**src/rtl/pattern_sequencer_mc.sv**
```systemverilog
// Multi-channel pattern sequencer: round-robin fetch of order/note words from one shared synchronous ROM port.
// Optional macro PATSEQ_LOOP_EN: loop to order 0 at the end-of-song marker instead of halting the channel.
module pattern_sequencer_mc #(
  parameter int NUM_CH     = 2,
  parameter int ADDR_W     = 8,
  parameter int MAX_ORDERS = 16,
  parameter int ORDER_BASE = 0
) (
  input  logic                  i_clk,
  input  logic                  i_rst,
  input  logic [NUM_CH-1:0]     i_note_stb,
  output logic [NUM_CH-1:0]     o_note_valid,
  output logic [6*NUM_CH-1:0]   o_note_pitch,
  output logic [5*NUM_CH-1:0]   o_note_len,
  output logic [4*NUM_CH-1:0]   o_note_instrument,
  output logic [NUM_CH-1:0]     o_note_rest,
  output logic [NUM_CH-1:0]     o_done,
  output logic [NUM_CH-1:0]     o_overrun,
  output logic [ADDR_W-1:0]     o_rom_addr,
  input  logic [15:0]           i_rom_data
);
  localparam int OW = (MAX_ORDERS > 1) ? $clog2(MAX_ORDERS) : 1;
  localparam int CW = (NUM_CH > 1) ? $clog2(NUM_CH) : 1;

  typedef enum logic [2:0] {IDLE, ORD_ADDR, ORD_DATA, PAT_ADDR, PAT_DATA, OUTPUT} state_t;

  state_t state_q, state_d;
  logic [CW-1:0] gnt_q, gnt_d, rr_q, rr_d, pick, cand;
  logic any_pend;
  logic [NUM_CH-1:0] pending_q, pending_d, in_pat_q, in_pat_d, done_q, done_d, ovr_q, ovr_d;
  logic [NUM_CH-1:0] serving, accept;
  logic [OW-1:0] ord_idx_q [NUM_CH];
  logic [OW-1:0] ord_idx_d [NUM_CH];
  logic [7:0] pat_addr_q [NUM_CH];
  logic [7:0] pat_addr_d [NUM_CH];
  logic [7:0] pat_len_q [NUM_CH];
  logic [7:0] pat_len_d [NUM_CH];
  logic [7:0] pat_cnt_q [NUM_CH];
  logic [7:0] pat_cnt_d [NUM_CH];
  logic [6*NUM_CH-1:0] pitch_q, pitch_d;
  logic [5*NUM_CH-1:0] len_q, len_d;
  logic [4*NUM_CH-1:0] instr_q, instr_d;
  logic [NUM_CH-1:0] rest_q, rest_d;
  logic [ADDR_W-1:0] rom_addr_q;

  // Descending scan so the pending channel closest to rr_q wins.
  always_comb begin
    pick     = rr_q;
    cand     = '0;
    any_pend = 1'b0;
    for (int i = NUM_CH - 1; i >= 0; i--) begin
      cand = CW'((int'(rr_q) + i) % NUM_CH);
      if (pending_q[cand]) begin
        pick     = cand;
        any_pend = 1'b1;
      end
    end
  end

  always_comb begin
    serving = '0;
    if (state_q != IDLE) serving[gnt_q] = 1'b1;
    accept = i_note_stb & ~pending_q & ~serving & ~done_q;
    ovr_d  = i_note_stb & ~accept;
  end

  always_comb begin
    o_rom_addr = rom_addr_q;
    if (state_q == ORD_ADDR)
      o_rom_addr = ADDR_W'(ORDER_BASE) + ADDR_W'(gnt_q) * ADDR_W'(MAX_ORDERS)
                   + ADDR_W'(ord_idx_q[gnt_q]);
    else if (state_q == PAT_ADDR)
      o_rom_addr = ADDR_W'(pat_addr_q[gnt_q]);
  end

  always_comb begin
    state_d      = state_q;
    gnt_d        = gnt_q;
    rr_d         = rr_q;
    pending_d    = pending_q | accept;
    in_pat_d     = in_pat_q;
    done_d       = done_q;
    ord_idx_d    = ord_idx_q;
    pat_addr_d   = pat_addr_q;
    pat_len_d    = pat_len_q;
    pat_cnt_d    = pat_cnt_q;
    pitch_d      = pitch_q;
    len_d        = len_q;
    instr_d      = instr_q;
    rest_d       = rest_q;
    o_note_valid = '0;
    case (state_q)
      IDLE: begin
        if (any_pend) begin
          gnt_d            = pick;
          pending_d[pick]  = 1'b0;
          state_d          = in_pat_q[pick] ? PAT_ADDR : ORD_ADDR;
        end
      end
      ORD_ADDR: state_d = ORD_DATA;
      ORD_DATA: begin
        if (i_rom_data[15:8] != 8'd0) begin
          pat_addr_d[gnt_q] = i_rom_data[7:0];
          pat_len_d[gnt_q]  = i_rom_data[15:8];
          pat_cnt_d[gnt_q]  = 8'd1;
          in_pat_d[gnt_q]   = 1'b1;
          state_d           = PAT_ADDR;
        end else begin
`ifdef PATSEQ_LOOP_EN
          // A marker at entry 0 halts the channel, otherwise the engine would spin forever.
          if (ord_idx_q[gnt_q] != '0) begin
            ord_idx_d[gnt_q] = '0;
            state_d          = ORD_ADDR;
          end else begin
            done_d[gnt_q] = 1'b1;
            state_d       = IDLE;
          end
`else
          done_d[gnt_q] = 1'b1;
          state_d       = IDLE;
`endif
        end
      end
      PAT_ADDR: state_d = PAT_DATA;
      PAT_DATA: begin
        pitch_d[6*int'(gnt_q) +: 6] = i_rom_data[5:0];
        len_d[5*int'(gnt_q) +: 5]   = i_rom_data[10:6];
        instr_d[4*int'(gnt_q) +: 4] = i_rom_data[14:11];
        rest_d[gnt_q]               = i_rom_data[15];
        state_d                     = OUTPUT;
      end
      OUTPUT: begin
        o_note_valid[gnt_q] = 1'b1;
        if (pat_cnt_q[gnt_q] < pat_len_q[gnt_q]) begin
          pat_addr_d[gnt_q] = pat_addr_q[gnt_q] + 8'd1;
          pat_cnt_d[gnt_q]  = pat_cnt_q[gnt_q] + 8'd1;
        end else begin
          in_pat_d[gnt_q]  = 1'b0;
          ord_idx_d[gnt_q] = ord_idx_q[gnt_q] + 1'b1;
        end
        rr_d    = (int'(gnt_q) == NUM_CH - 1) ? '0 : gnt_q + 1'b1;
        state_d = IDLE;
      end
      default: state_d = IDLE;
    endcase
  end

  always_ff @(posedge i_clk or posedge i_rst) begin
    if (i_rst) begin
      state_q    <= IDLE;
      gnt_q      <= '0;
      rr_q       <= '0;
      pending_q  <= '0;
      in_pat_q   <= '0;
      done_q     <= '0;
      ovr_q      <= '0;
      ord_idx_q  <= '{default: '0};
      pat_addr_q <= '{default: '0};
      pat_len_q  <= '{default: '0};
      pat_cnt_q  <= '{default: '0};
      pitch_q    <= '0;
      len_q      <= '0;
      instr_q    <= '0;
      rest_q     <= '0;
      rom_addr_q <= '0;
    end else begin
      state_q    <= state_d;
      gnt_q      <= gnt_d;
      rr_q       <= rr_d;
      pending_q  <= pending_d;
      in_pat_q   <= in_pat_d;
      done_q     <= done_d;
      ovr_q      <= ovr_d;
      ord_idx_q  <= ord_idx_d;
      pat_addr_q <= pat_addr_d;
      pat_len_q  <= pat_len_d;
      pat_cnt_q  <= pat_cnt_d;
      pitch_q    <= pitch_d;
      len_q      <= len_d;
      instr_q    <= instr_d;
      rest_q     <= rest_d;
      rom_addr_q <= o_rom_addr;
    end
  end

  assign o_note_pitch      = pitch_q;
  assign o_note_len        = len_q;
  assign o_note_instrument = instr_q;
  assign o_note_rest       = rest_q;
  assign o_done            = done_q;
  assign o_overrun         = ovr_q;
endmodule

```
**config.mk**
```make
export PLATFORM = ihp-sg13g2
export DESIGN_NAME = pattern_sequencer_mc
export DESIGN_NICKNAME = d
export VERILOG_FILES = /design/src/rtl/pattern_sequencer_mc.sv
export SDC_FILE = /design/constraint.sdc
export NUM_CORES = 1
export LEC_CHECK = 0
export ABC_CLOCK_PERIOD_IN_PS = 5800
export BUFFER_PORTS_ARGS = -buffer_cell sg13g2_buf_2
export CAP_MARGIN = 20
export CORE_UTILIZATION = 60
export CTS_BUF_LIST = sg13g2_buf_8 sg13g2_buf_16
export DETAILED_ROUTE_END_ITERATION = 10
export PLACE_DENSITY_LB_ADDON = 0.25
export SYNTH_ARGS = -nofsm -noshare
export SYNTH_HDL_FRONTEND = slang
export SYNTH_SLANG_ARGS = --single-unit
```
**constraint.sdc**
```tcl
create_clock -name i_clk -period 5.8 [get_ports i_clk]
set_input_delay 1.45 -clock i_clk [delete_from_list [all_inputs] [get_ports i_clk]]
set_output_delay 1.45 -clock i_clk [all_outputs]
set_load 0.02 [all_outputs]
```
* Word level (Yosys, flattened, before mapping) *
Cells that the tools add are included.

operators by class
  $add $sub $neg = 9
  multiply operators = 2
  order comparisons = 9
  equality and inequality tests = 9
  shift-type cells = 6
  muxes and demuxes = 59
  bitwise gates (word level) = 21
  reduce and logical (&&, ||, !) cells = 13

operators with widths
  cell                     number
  $mux 8                   12
  $neg 4->33               2
  $bwmux 16                4
  $mux 16                  4
  $pmux 16 s2              2
  $neg 3->33               1
  $shift 4x33->8 const A   1
  $shift 5x33->10 const A  1
  $shift 6x33->12 const A  1
  $shiftx 4x33->8          1
  $shiftx 5x33->10         1
  $shiftx 6x33->12         1
  $add 8x1->8 const B      2
  $bwmux 8                 2
  $mux 2                   8
  $mux 4                   4
  $pmux 3 s5               1
  $and 14x14->14           1
  $not 14->14              1
  $mux 1                   13
  $and 2x2->2              6
  $bwmux 12                1
  $not 2->2                6
  $bwmux 10                1
  other kinds (30)         51

storage, ports and cells
  flip-flop bits (word level) = 109
  word-level logic and storage cells = 148

* Depth between registers and ports, before layout *
Gate-level depths: netlist of run 1.

  depth after elaboration = 13
  depth in mapped cells = 11
  mapped depth without buffers = 8

* Least setup slack after synthesis of run 1 *
OpenSTA, ideal clock, no wires.

  path kind = register to output
  start point = register gnt_q
  end point = output o_rom_addr[0]
  arrival time = 1106 ps
  data required time = 4350 ps
  setup slack = 3244 ps
  cell stages (with the launch flop) = 8
  buffers on the path = 5
  cells stage by stage = dfrbpq_1 buf_4 buf_8 buf_4 buf_2 buf_2 mux4_1 mux2_1

between the ends
  word-level cells in the longest chain between the ends = 6
  elaborated cells on any way between the ends = 10

RTL lines
  what                                                                         line    RTL
  start: declaration                                                           28      logic [CW-1:0] gnt_q, gnt_d, rr_q, rr_d, pick, cand;
  start signal: assignment                                                     168     gnt_q <= gnt_d;
  $not 1->2 (not written as such) *                                            71, 73
  $mux 4 (not written as such) / $mux 8 (equally long branches) (3 in series)  71, 73
  $add 5x4->6 / $mux 8 (equally long branches)                                 71, 72
  $mux 8 *                                                                     69      if (state_q == ORD_ADDR)
  end: declaration                                                             19      output logic [ADDR_W-1:0] o_rom_addr,

Mark *: on every way between the ends. The rest lies on a longest branch, timed or not. The select of a mux whose other input is x is not followed.

* Worst setup path after layout of run 1 *
  start point = register state_q[1]
  end point = output o_note_valid[0]

between the ends
  word-level cells in the longest chain between the ends = 2

RTL lines
  what                      line  RTL
  start: declaration        27    state_t state_q, state_d;
  start signal: assignment  167   state_q <= state_d;
  $eq 3x3->1                92    case (state_q)
  $mux 2                    92
  end: declaration          12    output logic [NUM_CH-1:0] o_note_valid,

No other way between the ends.

==> metrics.md, run 1 <==
| Metric | Value |
|---|---|
| Layout area overhead | `12.62%` |
| Count of final hold-check violations | `0` |
| Final WL | `18,460 um` |
| # clock sinks | `109` |
| CTS resizes | `0` |
| Post-Syn Instances | `537` |
| Global-route wire length before repair | `29,530 um` |
| Worst hold stages | `1` |
| Worst Tran Pin Value | `0.5190 ns` |
| Detailed-route vias per instance | `6.832` |
| Die ar. | `0.02700 sq mm` |
| R2r endpoint | `ord_idx_q[3]$_DFFE_PP0P_` |
| Post-route setup slack | `2.909 ns` |
| Drt pass-1 iters | `5` |
| Starting density of the core | `0.6252` |
| Vias in the first global route | `4,349` |
| Setup Viol. Count Final | `0` |
| Clk root buf | `buf_8` |
| Post-synthesis register bit count | `109` |
| Worst rel slew slack | `0.7930` |
| Final Power | `0.003181 W` |
| # DRC | `0` |
| Hold EP | `ord_idx_q[7]$_DFFE_PP0P_` |
| Netlist Area Pre-Place | `0.01003 sq mm` |
| Die Height | `164.3 um` |
| Port Buf Inserts | `65` |
| Final TNS setup | `0 ns` |
| CTS H-Tree Depth | `4` |
| Layout Skew | `0.006043 ns` |
| Final HPWL DP | `14,280 um` |
| Failing checks | `fanout limit` |
| Final-stage net count | `650` |
| Worst Path Arrival | `1.44 ns` |
| DR vias | `4,311` |
| Commonest non-fill, non-tap cell in the layout | `dfrbpq_1` |
| Sequential element share of the synthesized area | `0.5323` |
| GP Congestion | `0.4922` |
| R2r setup slk | `3.90 ns` |
| Worst r2r src | `gnt_q$_DFFE_PP0P_` |
| Largest vdd supply drop | `4.407 mV` |
| Post-DRT Antenna Nets | `0` |
| Max_cap viols | `0` |
| Post-Layout Cell Count | `631` |
| Proportion of layout cells with a drive suffix above 1 | `0.1458` |
| Warnings from Yosys | `1` |
| Power per cell area | `281.5 mW/mm^2` |
| Netlist cell types | `38` |
| Die Width | `164.3 um` |
| Most frequent cells in the layout | `dfrbpq_1 (109), mux2_1 (65), buf_2 (65), o21ai_1 (56), buf_1 (45)` |
| Initial drt markers | `340` |
| Minimum clock period | `2.891 ns` |
| GRT Total Usage | `0.09723` |
| WP data required | `4.35 ns` |
| Max Slew Vio Count | `0` |
| Crit end category | `output pin` |
| Max Buffers Root-to-Sink | `2` |
| Fillcell total | `697` |
| Worst hold-check path type | `reg2reg` |
| Area of the core | `0.01605 sq mm` |
| Routed length per instance | `29.25 um` |
| Final period util | `0.4984` |
| Ant. Diodes | `0` |
| CTS tree | `done` |
| Mapped Nets | `557` |
| Worst-Skew Late Latency | `0.30 ns` |
| Ys flop type | `dfrbpq_1` |
| CTS Buf Count | `17` |
| GRT overflow | `0` |
| Initial antenna violation count | `0` |
| Setup CP Type | `reg2out` |
| Hold buffer count at cts | `0` |
| Pin count of the biggest net entering global routing | `17` |
| Leakage power | `381.1 nW` |
| Row count | `33` |
| Critical path launch point type | `register` |
| Post-CTS Setup Inserts | `0` |
| Clock-pin slew on the worst setup and hold paths | `0.03 ns` |
| Max-fanout violation count | `1` |
| Outcome | `finished, violations left` |
| Crit path max fanout | `7` |
| Placed cells | `611` |
| Avg Cell Area, Syn | `18.68 sq um` |
| # Taps | `0` |
| Maximum clock frequency | `345.9 MHz` |
| Hold path start | `ord_idx_q[7]$_DFFE_PP0P_` |
| RSZ-0062 raised after global routing | `no` |
| Register-to-Register Path Depth | `10` |
| # IOs | `66` |
| Pre-CTS setup slack | `2.950 ns` |
## sequential cells by signal (all words and copies together) (netlist names), 2 cells and up
name / cells
pat_addr_q: 16
pat_cnt_q: 16
pat_len_q: 16
o_note_pitch: 12
o_note_len: 10
o_note_instrument: 8
ord_idx_q: 8
rom_addr_q: 8
state_q: 3
in_pat_q: 2
o_done: 2
o_note_rest: 2
o_overrun: 2
pending_q: 2
## per-stage QoR
step / utilization / hold slack (ns) / instance area, sq um
final: 0.7041 / 0.2810 / 11300
after global routing: 0.7041 / 0.3052 / 11300
after CTS: 0.7041 / 0.2869 / 11300
after detailed placement: 0.6564 / 0.2786 / 10530
after global placement: 0.6564 / 0.2707 / 10530
after floorplan: - / 0.2593 / 10030
## metal layers
layer / up-vias / GRT usage / wire length (um)
Metal1: 2147 / - / -
Metal2: 2009 / 0.2546 / 9924
Metal3: 150 / 0.1454 / 7702
Metal4: 5 / 0.0006781 / 789
Metal5: - / 0 / 39
## final cells by class
class	count	area [sq um]	area share
multi-input cells	366	4130	0.3655
clock inverters	3	16.33	0.001445
inverters	26	147.0	0.01301
flip-flops and latches	109	5340	0.4726
clock buffers	17	749.3	0.06632
repair buffers	110	916.3	0.08110
## worst max-delay path, cell delays in order, from the launching register on
cell,delay [ns]
dfrbpq_1,0.24
inv_4,0.06
and3_1,0.21
nand2_1,0.25
inv_1,0.23
buf_2,0.16
## where the power goes
group	switching [W]	internal, W
Clock	0.000208	0.000414
Sequential	0.000150	0.00144
Combinational	0.000517	0.000446
Total	0.000875	0.00230
## Yosys cell counts, types with 3 or more instances
cell type / number / area [sq um]
a21o_1: 12 / 152.4
a21oi_1: 27 / 244.9
a221oi_1: 4 / 58.06
a22oi_1: 12 / 130.2
and2_1: 12 / 108.9
buf_1: 13 / 94.35
buf_2: 9 / 81.65
buf_4: 9 / 130.6
buf_8: 4 / 94.35
dfrbpq_1: 109 / 5340
inv_1: 25 / 136.1
mux2_1: 65 / 1179
nand2_1: 38 / 275.8
nand2b_1: 20 / 181.4
nand3_1: 26 / 235.9
nand3b_1: 6 / 76.20
nand4_1: 7 / 76.20
nor2_1: 20 / 145.2
nor2b_1: 16 / 145.2
nor3_1: 12 / 108.9
o21ai_1: 56 / 508.0
or3_1: 3 / 38.10
xnor2_1: 11 / 159.7
## worst max path at each step
stage	to	startpoint	depth (start not counted)
final	o_note_valid[0]	state_q[1]$_DFFE_PP0P_	5
after global routing	o_note_valid[0]	state_q[1]$_DFFE_PP0P_	5
after CTS	o_note_valid[0]	state_q[1]$_DFFE_PP0P_	5
after detailed placement	pat_addr_q[7]$_DFFE_PP0P_	i_rom_data[15]	9
after global placement	pat_addr_q[2]$_DFFE_PP0P_	i_rom_data[15]	9
after floorplan	gnt_q$_DFFE_PP0P_	i_rst	1
## kinds of logic after synthesis
family	synth area share
flip-flops	0.5323
AND/OR/NAND/NOR	0.1557
multiplexers	0.1252
buffers and inverters	0.05607
AO/OA/AOI/OAI	0.1119
XOR/XNOR	0.01881
Note: power is estimated with default switching activity, not from simulation.
==> inputs of run 2 (changes only) <==
--- a/config.mk
+++ b/config.mk
@@ -5,10 +5,11 @@
 export SDC_FILE = /design/constraint.sdc
 export NUM_CORES = 1
 export LEC_CHECK = 0
-export ABC_CLOCK_PERIOD_IN_PS = 5800
+export ABC_AREA = 1
+export ABC_CLOCK_PERIOD_IN_PS = 2900
 export BUFFER_PORTS_ARGS = -buffer_cell sg13g2_buf_2
 export CAP_MARGIN = 20
-export CORE_UTILIZATION = 60
+export CORE_UTILIZATION = 59
 export CTS_BUF_LIST = sg13g2_buf_8 sg13g2_buf_16
 export DETAILED_ROUTE_END_ITERATION = 10
 export PLACE_DENSITY_LB_ADDON = 0.25
==> constraint.sdc (replaced) <==
create_clock -name i_clk -period 2.9 [get_ports i_clk]
set_input_delay 0.725 -clock i_clk [delete_from_list [all_inputs] [get_ports i_clk]]
set_output_delay 0.725 -clock i_clk [all_outputs]
set_load 0.02 [all_outputs]
==> run 2 against run 1 <==
The flow still finishes with violations (fanout limit). Clock power rose by 100%. Sequential share of layout area fell by 1.5 points. Power rose by 51%. Die area rose by 3.8%. Cell count rose by 26%. Register-to-register slack got worse by 3.1 ns. Cell area rose by 3.2%. Highest routed layer unchanged.
==> metrics.md, run 2 <==
| Metric | Value |
|---|---|
| Ant. Diodes | `0` |
| Netlist Area Pre-Place | `0.01035 sq mm` |
| # DRC | `0` |
| Worst rel slew slack | `0.8473` |
| Post-Syn Instances | `687` |
| Top post-synthesis cells by count | `nand2_1 (186), dfrbpq_1 (109), o21ai_1 (94)` |
| Clk root buf | `buf_8` |
| Critical path launch point type | `register` |
| Worst Path Arrival | `1.62 ns` |
| Max Slew Vio Count | `0` |
| Warnings from Yosys | `1` |
| Crit end category | `output pin` |
| Global-route wire length before repair | `31,030 um` |
| Initial drt markers | `364` |
| Post-synthesis register bit count | `109` |
| Hold_ws | `0.2870 ns` |
| Worst hold-check path type | `reg2reg` |
| GRT Total Usage | `0.09470` |
| Hold EP | `ord_idx_q[4]$_DFFE_PP0P_` |
| Post-CTS Setup Inserts | `0` |
| Row count | `34` |
| Worst-Skew Late Latency | `0.30 ns` |
| Register-to-Register Path Depth | `19` |
| Worst r2r src | `gnt_q$_DFFE_PP0P_` |
| Maximum clock frequency | `426.1 MHz` |
| CTS resizes | `0` |
| Max_cap viols | `0` |
| Crit path max fanout | `7` |
| Starting density of the core | `0.6098` |
| # Taps | `0` |
| Netlist cell types | `28` |
| Outcome | `finished, violations left` |
| Max-fanout violation count | `1` |
| Proportion of layout cells with a drive suffix above 1 | `0.1278` |
| Critical-path top delay cell | `dfrbpq_1` |
| Hold buffer count at cts | `0` |
| Avg Cell Area, Syn | `15.06 sq um` |
| Most frequent cells in the layout | `nand2_1 (186), dfrbpq_1 (109), o21ai_1 (94), buf_1 (69)` |
| Worst hold stages | `1` |
| GRT overflow | `0` |
| Post-route setup slack | `0.5529 ns` |
| Leakage power | `399.7 nW` |
| Post-DRT Antenna Nets | `0` |
| Minimum clock period | `2.347 ns` |
| R2r endpoint | `pat_addr_q[0]$_DFFE_PP0P_` |
| Sequential element share of the synthesized area | `0.5161` |
| Area of the core | `0.01696 sq mm` |
| Die ar. | `0.02803 sq mm` |
| Setup CP Type | `reg2out` |
| Worst setup path start | `gnt_q$_DFFE_PP0P_` |
| Hold path start | `ord_idx_q[4]$_DFFE_PP0P_` |
| Layout Skew | `0.007819 ns` |
| CTS tree | `done` |
| Critical-path cell list | `buf_1, buf_1, buf_1, mux2_1, o21ai_1, a21oi_1, buf_2` |
| Final TNS setup | `0 ns` |
| WP data required | `2.17 ns` |
| CTS H-Tree Depth | `4` |
| Initial antenna violation count | `0` |
| Layout area overhead | `12.73%` |
| Power per cell area | `412.2 mW/mm^2` |
| Failing checks | `fanout limit` |
| Detailed-route vias per instance | `6.356` |
| Post-synth top area share | `0.5161` |
| CTS Buf Count | `17` |
| Slowest stage delay, CP | `0.28 ns` |
| Count of final hold-check violations | `0` |
| Commonest non-fill, non-tap cell in the layout | `nand2_1` |
| Top post-synthesis cells by area | `dfrbpq_1 (52%), nand2_1 (13%), o21ai_1 (8.2%), nand4_1 (4.0%), inv_1 (3.3%)` |
| Worst Tran Pin Value | `0.3829 ns` |
| Final Power | `0.004807 W` |
| Clock-pin slew on the worst setup and hold paths | `0.03 ns` |
| # clock sinks | `109` |
| Die Height | `167.4 um` |
| Routed length per instance | `24.26 um` |
| Largest area contributor in the netlist | `dfrbpq_1` |
| Port Buf Inserts | `65` |
| Pre-CTS setup slack | `0.6907 ns` |
| DR vias | `5,072` |
| Max Buffers Root-to-Sink | `2` |
| Pin count of the biggest net entering global routing | `17` |
| RSZ-0062 raised after global routing | `no` |
| Vias in the first global route | `4,839` |
| Final WL | `19,360 um` |
| Largest registers | `pat_addr_q: 16 flops, pat_cnt_q: 16 flops, pat_len_q: 16 flops` |
| GP Congestion | `0.4692` |
| Mapped Nets | `707` |
| Most frequent cell after synthesis | `nand2_1` |
| Setup Viol. Count Final | `0` |
| Final period util | `0.8093` |
| Ys flop type | `dfrbpq_1` |
| Final-stage net count | `817` |
| Die Width | `167.4 um` |
| # IOs | `66` |
| Fillcell total | `830` |
| Drt pass-1 iters | `4` |
| Most used cell along the critical path | `buf_1` |
| Final HPWL DP | `14,770 um` |
| R2r setup slk | `0.76 ns` |
| Largest vdd supply drop | `9.176 mV` |
run 2: through the flow:
step	cells	utilization	cell area, sq um
after floorplan	687	-	10350
after global placement	778	0.6424	10900
after detailed placement	778	0.6424	10900
after CTS	798	0.6875	11660
after global routing	798	0.6875	11660
final	798	0.6875	11660
run 2: layer usage:
layer	vias up	part of all wire	wire length, um	track usage
Metal1	2562	-	-	-
Metal2	2318	0.56	10830	0.2617
Metal3	190	0.40	7660	0.1302
Metal4	2	0.044	851	0.003251
Metal5	-	0.00062	12	0
run 2: worst max-delay path: cells and delay by family (launching register included):
family	cells	cell delay, ns
AOI/OAI and AO/OA	2	0.16
DFF	1	0.28
buffers and inverters	4	0.65
muxes	1	0.24
run 2: area by class of cell:
type / instances / area, sq um / share of cell area
flip-flops and latches: 109 / 5340 / 0.4578
multi-input cells: 471 / 4104 / 0.3519
repair buffers: 134 / 1090 / 0.09350
clock buffers: 17 / 749.3 / 0.06425
inverters: 64 / 362.9 / 0.03111
clock inverters: 3 / 16.33 / 0.001400
run 2: cell families (layout without fill, tap and decap cells):
| logic type | after synthesis | count (layout) | share of synthesized area |
|---|---|---|---|
| multiplexers | 2 | 2 | 0.003508 |
| AO/OA/AOI/OAI | 128 | 128 | 0.1154 |
| buffers and inverters | 107 | 218 | 0.08716 |
| AND/OR/NAND/NOR | 331 | 331 | 0.2638 |
| XOR/XNOR | 10 | 10 | 0.01403 |
| flip-flops | 109 | 109 | 0.5161 |
run 2: worst max-delay path by stage:
stage,cells past startpoint,end,slack (ns)
final,7,o_rom_addr[6],0.55
after global routing,7,o_rom_addr[6],0.44
after CTS,7,o_rom_addr[6],0.54
after detailed placement,11,pat_cnt_q[11]$_DFFE_PP0P_,0.69
after global placement,11,pat_cnt_q[10]$_DFFE_PP0P_,0.75
after floorplan,1,gnt_q$_DFFE_PP0P_,0.1
run 2: power by group:
group / internal [W] / switching [W]
logic: 0.000349 / 0.000648
clock network: 0.000829 / 0.000433
registers: 0.00245 / 0.000102
